### src/rtl/rs_pkt_arbiter.sv
// Round-robin packet arbiter feeding one RS encoder input from NUM_SRC byte streams.
// Grants whole PKT_LEN-byte packets, generates tlast, and counts encoder framing errors.
//
//   state | meaning
//   IDLE  | no packet in flight; arbitrate when sched_en and any source is valid
//   XFER  | zero-latency passthrough from grant_id until byte PKT_LEN handshakes
module rs_pkt_arbiter #(
   parameter int NUM_SRC = 4,
   parameter int PKT_LEN = 229,
   parameter int ERR_W   = 16,
   localparam int ID_W   = (NUM_SRC > 1) ? $clog2(NUM_SRC) : 1
) (
   input  logic                 core_clk,
   input  logic                 rst_n,
   input  logic                 sched_en,
   input  logic [8*NUM_SRC-1:0] s_tdata,
   input  logic [NUM_SRC-1:0]   s_tvalid,
   output logic [NUM_SRC-1:0]   s_tready,
   output logic [7:0]           m_axis_tdata,
   output logic                 m_axis_tvalid,
   input  logic                 m_axis_tready,
   output logic                 m_axis_tlast,
   input  logic                 enc_tlast_missing,
   input  logic                 enc_tlast_unexp,
   output logic                 grant_valid,
   output logic [ID_W-1:0]      grant_id,
   output logic                 pkt_done,
   output logic [ERR_W-1:0]     err_missing_cnt,
   output logic [ERR_W-1:0]     err_unexp_cnt
);

   typedef enum logic {IDLE = 1'b0, XFER = 1'b1} state_t;

   localparam logic [7:0] LAST_CNT = 8'(PKT_LEN);

   state_t            state_q, state_d;
   logic [ID_W-1:0]   grant_id_q, grant_id_d;
   logic [ID_W-1:0]   last_grant_q, last_grant_d;
   logic [7:0]        byte_cnt_q, byte_cnt_d;
   logic              pkt_done_q, pkt_done_d;
   logic [ERR_W-1:0]  err_missing_q, err_missing_d;
   logic [ERR_W-1:0]  err_unexp_q, err_unexp_d;

   logic              found;
   logic [ID_W-1:0]   pick;
   logic [ID_W-1:0]   cand;
   logic              handshake;

   // Scan starts one past the previous winner so every source gets a turn.
   always_comb begin
      found = 1'b0;
      pick  = '0;
      cand  = '0;
      for (int k = 1; k <= NUM_SRC; k++) begin
         cand = ID_W'((int'(last_grant_q) + k) % NUM_SRC);
         if (!found && s_tvalid[cand]) begin
            found = 1'b1;
            pick  = cand;
         end
      end
   end

   always_comb begin
      state_d       = state_q;
      grant_id_d    = grant_id_q;
      last_grant_d  = last_grant_q;
      byte_cnt_d    = byte_cnt_q;
      pkt_done_d    = 1'b0;
      m_axis_tdata  = 8'h00;
      m_axis_tvalid = 1'b0;
      m_axis_tlast  = 1'b0;
      s_tready      = '0;
      handshake     = 1'b0;
      case (state_q)
         IDLE: begin
            if (sched_en && found) begin
               state_d      = XFER;
               grant_id_d   = pick;
               last_grant_d = pick;
            end
         end
         XFER: begin
            m_axis_tdata         = s_tdata[8*grant_id_q +: 8];
            m_axis_tvalid        = s_tvalid[grant_id_q];
            s_tready[grant_id_q] = m_axis_tready;
            m_axis_tlast         = (byte_cnt_q == LAST_CNT) && m_axis_tvalid;
            handshake            = m_axis_tvalid && m_axis_tready;
            if (handshake) begin
               if (byte_cnt_q == LAST_CNT) begin
                  byte_cnt_d = 8'd1;
                  state_d    = IDLE;
                  pkt_done_d = 1'b1;
               end else begin
                  byte_cnt_d = byte_cnt_q + 8'd1;
               end
            end
         end
         default: state_d = IDLE;
      endcase
   end

   always_comb begin
      err_missing_d = err_missing_q;
      err_unexp_d   = err_unexp_q;
      if (enc_tlast_missing && !(&err_missing_q)) err_missing_d = err_missing_q + ERR_W'(1);
      if (enc_tlast_unexp && !(&err_unexp_q))     err_unexp_d   = err_unexp_q + ERR_W'(1);
   end

   always_ff @(posedge core_clk or negedge rst_n) begin
      if (!rst_n) begin
         state_q       <= IDLE;
         grant_id_q    <= '0;
         last_grant_q  <= ID_W'(NUM_SRC - 1);
         byte_cnt_q    <= 8'd1;
         pkt_done_q    <= 1'b0;
         err_missing_q <= '0;
         err_unexp_q   <= '0;
      end else begin
         state_q       <= state_d;
         grant_id_q    <= grant_id_d;
         last_grant_q  <= last_grant_d;
         byte_cnt_q    <= byte_cnt_d;
         pkt_done_q    <= pkt_done_d;
         err_missing_q <= err_missing_d;
         err_unexp_q   <= err_unexp_d;
      end
   end

   assign grant_valid     = (state_q == XFER);
   assign grant_id        = grant_id_q;
   assign pkt_done        = pkt_done_q;
   assign err_missing_cnt = err_missing_q;
   assign err_unexp_cnt   = err_unexp_q;

endmodule

### config.mk
export PLATFORM = ihp-sg13g2
export DESIGN_NAME = rs_pkt_arbiter
export DESIGN_NICKNAME = d
export VERILOG_FILES = /design/src/rtl/rs_pkt_arbiter.sv
export SDC_FILE = /design/constraint.sdc
export NUM_CORES = 1
export LEC_CHECK = 0
export ABC_AREA = 0
export BUFFER_PORTS_ARGS = -buffer_cell sg13g2_buf_2
export CAP_MARGIN = 15
export CORE_MARGIN = 20
export CORE_UTILIZATION = 30
export DETAILED_ROUTE_END_ITERATION = 8
export GPL_ROUTABILITY_DRIVEN = 1
export GPL_TIMING_DRIVEN = 0
export SYNTH_ARGS = -nofsm -noshare
export SYNTH_HDL_FRONTEND = slang
export SYNTH_SLANG_ARGS = --single-unit
### constraint.sdc
create_clock -name core_clk -period 2.8 [get_ports core_clk]
set_clock_uncertainty 0.1 [all_clocks]
set_input_delay 0.42 -clock core_clk [delete_from_list [all_inputs] [get_ports core_clk]]
set_output_delay 0.42 -clock core_clk [all_outputs]
set_load 0.03 [all_outputs]
==> results of run 1 <==
cells in the mapped netlist (all sizes together) (3+ instances only):
cell and instances:
inv 10, nor2b 5, and3 4, and4 5, nor3 10, and2 22
nor2 14, o21ai 8, buf 9, nand3 10, a21o 8, a21oi 16
dfrbpq 46, nor4 7, nand4 12, mux2 9, nand2 19, or2 6
mux4 9, or3 3, xnor2 11, nand2b 7
metrics by stage:
stage / power [mW] / utilization (%) / hold slack, ps / area [um^2] / instances
global placement: 1.58 / 36.3 / 182 / 5410 / 344
CTS: 1.87 / 37.9 / 197 / 5650 / 368
detailed placement: 1.60 / 36.9 / 183 / 5510 / 357
floorplan: 1.43 / - / 164 / 4590 / 253
global route: 1.94 / 37.9 / 209 / 5650 / 368
finish: 1.85 / 37.9 / 192 / 5650 / 368
state kept, by name (all words and copies together), names as in the netlist:
name	cells
byte_cnt_q	8
last_grant_q	2
grant_id	2
err_unexp_cnt	16
err_missing_cnt	16
grant_valid	1
pkt_done	1
cell type report:
type | count | area [um^2]
fill | 958 | 9270
timing repair buffer | 104 | 920
multi-input combinational | 188 | 2210
sequential | 46 | 2250
buffer | 9 | 68.9
clock buffer | 9 | 131
inverter | 10 | 54.4
clock inverter | 2 | 10.9
how the worst max path moves through the flow:
stage	slack (ps)	end	startpoint
final	810	m_axis_tdata[3]	grant_id[0]
after global routing	710	m_axis_tdata[6]	grant_id[0]
after CTS	800	m_axis_tdata[6]	grant_id[0]
after detailed placement	1070	m_axis_tdata[6]	grant_id[0]
after global placement	1170	m_axis_tdata[6]	grant_id[0]
after floorplan	1190	s_tready[1]	grant_id[0]
report_power, final:
part / switching [mW] / internal, mW
registers: 0.0936 / 1.07
clock network: 0.146 / 0.120
logic: 0.238 / 0.188
worst max-delay path: stages, from the launching register on:
cell,delay (ps)
dfrbpq_1,260
buf_1,170
buf_1,300
mux4_1,310
and2_1,80
buf_2,110
routing by layer:
layer   up-vias  routed length (um)  global-route usage [%]
Metal2     1025                6120                    14.6
Metal3       22                3860                    7.32
Metal5        -                   0                       0
Metal1     1177                   -                       -
Metal4        0                 106                       0
logic make-up (layout without fill, tap and decap cells):
kind of cell / Yosys count / count (layout) / share of synthesized area (%)
AOI/OAI and AO/OA: 32 / 32 / 6.96
xor gates and xnor gates: 12 / 12 / 3.80
buffers and inverters: 19 / 134 / 2.69
DFF: 46 / 46 / 49.1
muxes: 18 / 18 / 11.1
and+or+nand+nor: 126 / 126 / 26.4
==> impl_metrics.yaml, run 1 <==
outcome:
  status: "finished clean"
sta:
  drv_slew: 0
  tightest_slew_ps: 333
  finalHoldViolations: 0
  maxSlewHeadroom_pct: 86.7
  fin_crit_ps: 1990
  max_freq_ghz: 0.504
  finalSetupTns_ps: 0
  drv_fanout: 0
  fin_crit_sh_pct: 70.9
  setup_violations: 0
  fin_ws_ps: 815
  rsz0062_at_grt: "no"
setup_path:
  critPathKind: "reg -> out"
  r2r_cells: 4
  endpoint_kind: "primary output"
  r2r_end: "err_missing_cnt[14]"
  startpoint_type: "flop"
  critPathMaxFanout: 8
  r2r_slack_ps: 1420
  r2r-start: "err_missing_cnt[0]"
  cp_data_required_time_ps: 2280
  crit_arrival_ps: 1470
power:
  power_density_nw_per_um2: 328
  ir_drop_mv: 3.17
  p_leak_nw: 605
yosys:
  ys.flop_type: "dfrbpq_1"
  synth_seq_cells: 46
  avgSynthCellArea_um2: 18.1
  syn-cell-area_um2: 4590
  ys_seq_area_share_pct: 49.1
  synth_top_area_share_pct: 49.1
  synth_top_cell_by_area: "dfrbpq_1"
  yosysWarnings: 1
  synth_cells: 253
  ys_types: 29
  ys_top_cells_by_area: "dfrbpq_1 (49%), mux4_1 (7.5%), and2_1 (4.3%)"
  syn-num-nets: 295
hold_path:
  min_from: "err_unexp_cnt[10]"
  holdPathStages: 1
  hold_path_class: "reg -> reg"
  worst_hold_path.endpoint: "err_unexp_cnt[10]"
finish:
  fin_nets: 410
  diodes: 0
  mostFrequentLayoutCells: "buf_2 (93), dfrbpq_1 (46), and2_1 (22)"
  final_common_cell: "buf_2"
  drive_above_1_share_pct: 29.1
  syn_to_final_growth_pct: 23.1
global_route:
  gr-usage-all-layers_pct: 5.27
  overflow: 0
  grt_first_pass_wirelength_mm: 15.5
  grt_pass1_vias: 2235
  grt_antenna_before_repair: 0
  grt_max_degree: 9
cts:
  cts_setup_buffers: 0
  cts_root_buf: "buf_4"
  cts_buffer_depth: 2
  clk_latency_ps: 230
  cts_hold_buf: 0
  cts-buffers-inserted: 9
  cts_resized: 0
  cts_htree_levels: 3
  clk_pin_slew_worst_paths_ps: 40
  cts_tree: "done"
  clkSinkCount: 46
floorplan:
  boundaryPins: 92
  num_rows: 32
  core_um2: 14900
  fp.dieH_um: 164
  start_util_pct: 30.8
  well_tap_count: 0
  dieArea_um2: 26800
  die_width_um: 164
detailed_routing:
  num_vias: 2224
  drc_errors: 0
  drtIter0Drc: 112
  vias_per_cell: 6.04
  wire_per_inst_um: 27.4
  first_pass_iters: 4
  drt-total-wl_mm: 10.1
  ant_nets: 0
job:
  maxCapViolCount: 0
place:
  place_ws_ps: 1070
  place_hpwl_mm: 8.14
  gp_congestion: 0.513
  numPortBuffers: 91
No activity file was read; power rests on OpenSTA's default activity.
==> run 2, diff against run 1 <==
==> constraint.sdc (replaced) <==
create_clock -name core_clk -period 1.9 [get_ports core_clk]
set_clock_uncertainty 0.1 [all_clocks]
set_input_delay 0.285 -clock core_clk [delete_from_list [all_inputs] [get_ports core_clk]]
set_output_delay 0.285 -clock core_clk [all_outputs]
set_load 0.03 [all_outputs]
==> run 2 against run 1 <==
  * Combinational power up 48%
  * Worst setup slack worse by 630 ps
  * Via count about the same
  * Count of clock-buffer cells in the layout unchanged
  * Final area about the same
  * Global-route usage unchanged
  * Largest cell class unchanged
  * Total power up 47%
  * Non-clock buffer count unchanged
  * Sequential share of layout area about the same
  * Sequential cell count unchanged
  * Clock power up 48%
  * Hold slack worse by 27 ps
==> impl_metrics.yaml, run 2 (synthesis gave the netlist of run 1 again) <==
outcome:
  status: "finished clean"
cts:
  cts_root_buf: "buf_4"
  clk_latency_ps: 230
  cts_buffer_depth: 2
  clkSinkCount: 46
  cts_tree: "done"
  cts_htree_levels: 3
  cts-buffers-inserted: 9
  clk_pin_slew_worst_paths_ps: 50
  cts_hold_buf: 0
detailed_routing:
  dr_wl_metal4_um: 99
  first_pass_iters: 4
  wl_metal2_mm: 6.12
  ant_nets: 0
  wire_per_inst_um: 27.4
  num_vias: 2225
  drc_errors: 0
  drt-total-wl_mm: 10.1
  wl_metal3_mm: 3.86
  vias_per_cell: 6.05
  drtIter0Drc: 107
sta:
  rsz0062_at_grt: "no"
  drv_slew: 0
  setup_violations: 0
  fin_crit_ps: 1720
  fin_crit_sh_pct: 90.4
  maxSlewHeadroom_pct: 86.7
  tightest_slew_ps: 333
  finalHoldViolations: 0
  drv_fanout: 0
  max_freq_ghz: 0.582
  finalSetupTns_ps: 0
finish:
  drive_above_1_share_pct: 29.3
  final_common_cell: "buf_2"
  final_core_util_pct: 37.9
  fin_nets: 410
  mostFrequentLayoutCells: "buf_2 (94), dfrbpq_1 (46), and2_1 (22)"
  diodes: 0
  syn_to_final_growth_pct: 23.2
place:
  place_hpwl_mm: 8.14
  numPortBuffers: 91
  gp_congestion: 0.513
power:
  intPower_mw: 2.03
  power_density_nw_per_um2: 483
  power.switching_mw: 0.705
  combPwrFrac_pct: 22.9
  ir_drop_mv: 4.67
  p_leak_nw: 605
  switching_share_pct: 25.8
  clkPwrFrac_pct: 14.5
  total_power_mw: 2.73
  pwr-share-seq_pct: 62.6
floorplan:
  die_width_um: 164
  well_tap_count: 0
  num_rows: 32
  fp.dieH_um: 164
  start_util_pct: 30.8
  dieArea_um2: 26800
  core_um2: 14900
  boundaryPins: 92
job:
  maxCapViolCount: 0
global_route:
  grt_pass1_vias: 2235
  gr-usage-all-layers_pct: 5.27
  grt_max_degree: 9
  grt_antenna_before_repair: 0
  overflow: 0
  grt_first_pass_wirelength_mm: 15.5
setup_path:
  crit_end: "m_axis_tdata[3]"
  critPathKind: "reg -> out"
  crit_arrival_ps: 1330
  endpoint_kind: "primary output"
  critPathMaxFanout: 8
  startpoint_type: "flop"
  r2r_slack_ps: 520
  setup.worst_path.start: "grant_id[0]"
  r2r-start: "err_missing_cnt[0]"
  r2r_cells: 4
  cp_data_required_time_ps: 1510
  r2r_end: "err_missing_cnt[14]"
hold_path:
  hold_path_class: "in -> reg"
## run 2: worst max-delay path, stage by stage (launching register included)
cell      delay [ps]
dfrbpq_1         260
buf_1            170
buf_2            210
mux4_1           270
and2_1            80
buf_2            110
## run 2: cell type report
class / instances / area (um^2)
buffer: 9 / 68.9
fill: 959 / 9270
timing repair buffer: 104 / 922
multi-input combinational: 188 / 2210
inverter: 10 / 54.4
clock inverter: 2 / 10.9
clock buffer: 9 / 131
sequential: 46 / 2250
## run 2: power groups by stage
stage	Combinational, mW	Sequential, mW	Clock, mW
5_1_grt	0.678	1.73	0.448
3_5_place_dp	0.635	1.73	0
6_report	0.627	1.71	0.395
3_3_place_gp	0.613	1.72	0
4_1_cts	0.637	1.71	0.413
2_1_floorplan	0.277	1.83	0
## run 2: metrics by stage
| step | setup WS [ps] | hold WS, ps | instance area, um^2 | cells |
|---|---|---|---|---|
| floorplan | 426 | 164 | 4590 | 253 |
| global placement | 401 | 182 | 5410 | 344 |
| detailed placement | 305 | 183 | 5510 | 357 |
| CTS | 31.5 | 144 | 5650 | 368 |
| global route | 77.5 | 135 | 5650 | 368 |
| finish | 183 | 164 | 5650 | 368 |
## run 2: worst min path at each step
stage | start | endpoint | cells past startpoint
2_1_floorplan | byte_cnt_q[4] | byte_cnt_q[4] | 1
3_3_place_gp | byte_cnt_q[4] | byte_cnt_q[4] | 1
3_5_place_dp | err_unexp_cnt[10] | err_unexp_cnt[10] | 1
4_1_cts | enc_tlast_unexp | err_unexp_cnt[0] | 3
5_1_grt | enc_tlast_unexp | err_unexp_cnt[0] | 3
6_report | enc_tlast_unexp | err_unexp_cnt[0] | 3
## run 2: repair_timing
item / 4_1_cts / 5_1_grt
setup endpoints to repair: 0 / 6
setup buffers: 0 / 0
resized for setup: 0 / 1
## run 2: layer usage
metal   vias to the layer above  global-route usage, %  share of wire (%)
Metal1                     1178                      -                  -
Metal2                     1023                   14.6                 61
Metal3                       24                   7.32                 38
Metal4                        0                      0               0.98
Metal5                        -                      0                  0
==> run 3, diff against run 2 <==
--- a/config.mk
+++ b/config.mk
@@ -5,7 +5,7 @@
 export SDC_FILE = /design/constraint.sdc
 export NUM_CORES = 1
 export LEC_CHECK = 0
-export ABC_AREA = 0
+export ABC_AREA = 1
 export BUFFER_PORTS_ARGS = -buffer_cell sg13g2_buf_2
 export CAP_MARGIN = 15
 export CORE_MARGIN = 20
==> run 3 against run 2 <==
  * The flow now finishes with violations (setup timing)
  * First-iteration DRC count increased by 6.5%
  * Sequential share of layout area decreased by 5.9 points
  * Die area increased by 9.0%
  * Critical path depth increased by 17
  * Highest routed layer unchanged
==> impl_metrics.yaml, run 3 <==
outcome:
  status: "complete, but fails checks"
  failed_checks: "setup timing"
yosys:
  ys_top_cells_by_count: "inv_1 (57), nand2_1 (57), dfrbpq_1 (46)"
  synth_top_area_share_pct: 43.9
  ys_seq_area_share_pct: 43.9
  synth_seq_cells: 46
  ys_top_cells_by_area: "dfrbpq_1 (44%), nand2_1 (8.1%), nand3_1 (7.2%)"
  ys_types: 25
  synth_cells: 378
  ys.flop_type: "dfrbpq_1"
  syn-num-nets: 420
  synth_top_cell_by_area: "dfrbpq_1"
  yosysWarnings: 1
  syn-cell-area_um2: 5140
  avgSynthCellArea_um2: 13.6
sta:
  max_freq_ghz: 0.509
  fin_ws_ps: -63.3
  setup_violations: 1
  finalHoldViolations: 0
  rsz0062_at_grt: "yes"
  maxSlewHeadroom_pct: 87.5
  drv_fanout: 0
  tightest_slew_ps: 312
  fin_crit_sh_pct: 103
  fin_crit_ps: 1960
  drv_slew: 0
power:
  p_leak_nw: 625
  power.switching_mw: 0.665
  switching_share_pct: 25.1
  intPower_mw: 1.98
  power_density_nw_per_um2: 397
  ir_drop_mv: 5.60
  pwr-share-seq_pct: 59.8
  combPwrFrac_pct: 23.7
  clkPwrFrac_pct: 16.5
floorplan:
  core_um2: 16300
  start_util_pct: 31.5
  boundaryPins: 92
  num_rows: 33
  fp.dieH_um: 171
  well_tap_count: 0
  dieArea_um2: 29200
  die_width_um: 171
setup_path:
  cp_cell_sequence: "buf_1 > buf_1 > buf_1 > buf_1 > buf_1 > buf_1 > buf_1 > buf_1 > buf_1 > buf_1 > buf_1 > buf_1 > buf_1 > buf_1 > buf_1 > buf_1 > buf_1 > buf_1 > buf_1 > xnor2_1 > nand3_1 > nand2_1"
  r2r_slack_ps: -60
  critPathKind: "reg -> reg"
  endpoint_kind: "flop"
  setup.worst_path.start: "err_missing_cnt[2]"
  critPathMaxFanout: 4
  r2r-start: "err_missing_cnt[2]"
  startpoint_type: "flop"
  max_stage_delay_ps: 210
  path_common_cell: "buf_1"
  cp_data_required_time_ps: 1920
  cp_slowest_cell: "dfrbpq_2"
  crit_arrival_ps: 1980
global_route:
  grt_antenna_before_repair: 0
  gr-usage-all-layers_pct: 5.79
  grt_max_degree: 9
  grt_pass1_vias: 2860
  overflow: 0
  grt_first_pass_wirelength_mm: 19.1
cts:
  cts_tree: "done"
  cts_root_buf: "buf_4"
  clkSinkCount: 46
  clk_pin_slew_worst_paths_ps: 50
  cts_buffer_depth: 2
  cts_htree_levels: 3
  cts-buffers-inserted: 9
  clk_latency_ps: 230
finish:
  syn_to_final_growth_pct: 29.8
  final_cell_area_um2: 6670
  fin_nets: 590
  final_common_cell: "buf_2"
  fillers: 1062
  seqCellArea_um2: 2260
  multi_input_area_um2: 2480
  drive_above_1_share_pct: 26.2
  mostFrequentLayoutCells: "buf_2 (94), buf_1 (76), inv_1 (58)"
  diodes: 0
detailed_routing:
  vias_per_cell: 5.56
  ant_nets: 0
  wl_metal2_mm: 7.82
  drtIter0Drc: 114
  wire_per_inst_um: 23.4
  drt-total-wl_mm: 12.9
  dr_wl_metal4_um: 588
  num_vias: 3077
  first_pass_iters: 4
  drc_errors: 0
  wl_metal3_mm: 4.54
job:
  maxCapViolCount: 0
place:
  gp_congestion: 0.481
  placed_area_um2: 6100
  place_ws_ps: -450
  numPortBuffers: 89
  place_hpwl_mm: 9.76
hold_path:
  hold_path_class: "in -> reg"
  min_from: "sched_en"
-- run 3: changes by cell type in the layout (fill, tap and decap cells not counted), moves of 17 or more --
cell     before  now
inv_1        12   58
nor2_1       14   37
nand2_2       0   24
o21ai_1       8   25
buf_1        19   76
nand2_1      19   56
nand3_1      10   41
and2_1       22    1
-- run 3: metal layers --
layer | track usage (%) | part of all wire (%)
Metal5 | 0 | 0
Metal3 | 7.57 | 35
Metal2 | 16.7 | 60
Metal4 | 0 | 4.5
-- run 3: repair_timing --
item,4_1_cts,5_1_grt
setup buffers,21,29
gates resized for setup,3,9
endpoints found under the setup margin,27,20
hold buffers,0,0
pin swaps,11,12
-- run 3: worst paths after layout --
path,endpoint,cells after the start
min in group asynchronous,err_missing_cnt[3],3
max in group asynchronous,err_unexp_cnt[13],4
hold reg to reg,err_unexp_cnt[8],2
setup / recovery,err_missing_cnt[2],22
setup reg to reg,err_missing_cnt[2],22
hold / removal,grant_valid,3
-- run 3: cell families after synthesis --
kind of cell	Yosys count	synth area share (%)
compound gates	48	9.54
xor+xnor	16	4.52
simple gates	201	34.1
flops	46	43.9
buf+inv	67	8.02
-- run 3: power groups by stage --
stage	sequential (mW)	combinational (mW)	clock, mW
2_1_floorplan	1.65	0.265	0
3_3_place_gp	1.59	0.489	0
3_5_place_dp	1.60	0.510	0
4_1_cts	1.58	0.513	0.453
5_1_grt	1.59	0.690	0.495
6_report	1.58	0.627	0.437
-- run 3: worst max-delay path: cells and delay by family (launching register included) --
family	cells	cell delay, ps
buf+inv	19	1330
flops	1	210
simple gates	2	130
xor+xnor	1	90
-- run 3: metrics by stage --
stage               setup TNS, ps  hold slack, ps  utilization [%]  total power [mW]  std cells
finish                      -63.3             162             40.9              2.65        553
global route                 -789             152             40.9              2.78        553
CTS                             0             149             39.5              2.55        524
detailed placement          -7170             195             37.4              2.11        487
global placement            -2700             191             36.5              2.08        467
floorplan                       0             181                -              1.92        378
-- run 3: cell type report --
type | instances | area share (%)
sequential | 46 | 34.0
clock buffer | 14 | 2.50
multi-input combinational | 265 | 37.2
clock inverter | 2 | 0.163
inverter | 57 | 4.68
buffer | 10 | 1.52
timing repair buffer | 159 | 20.0
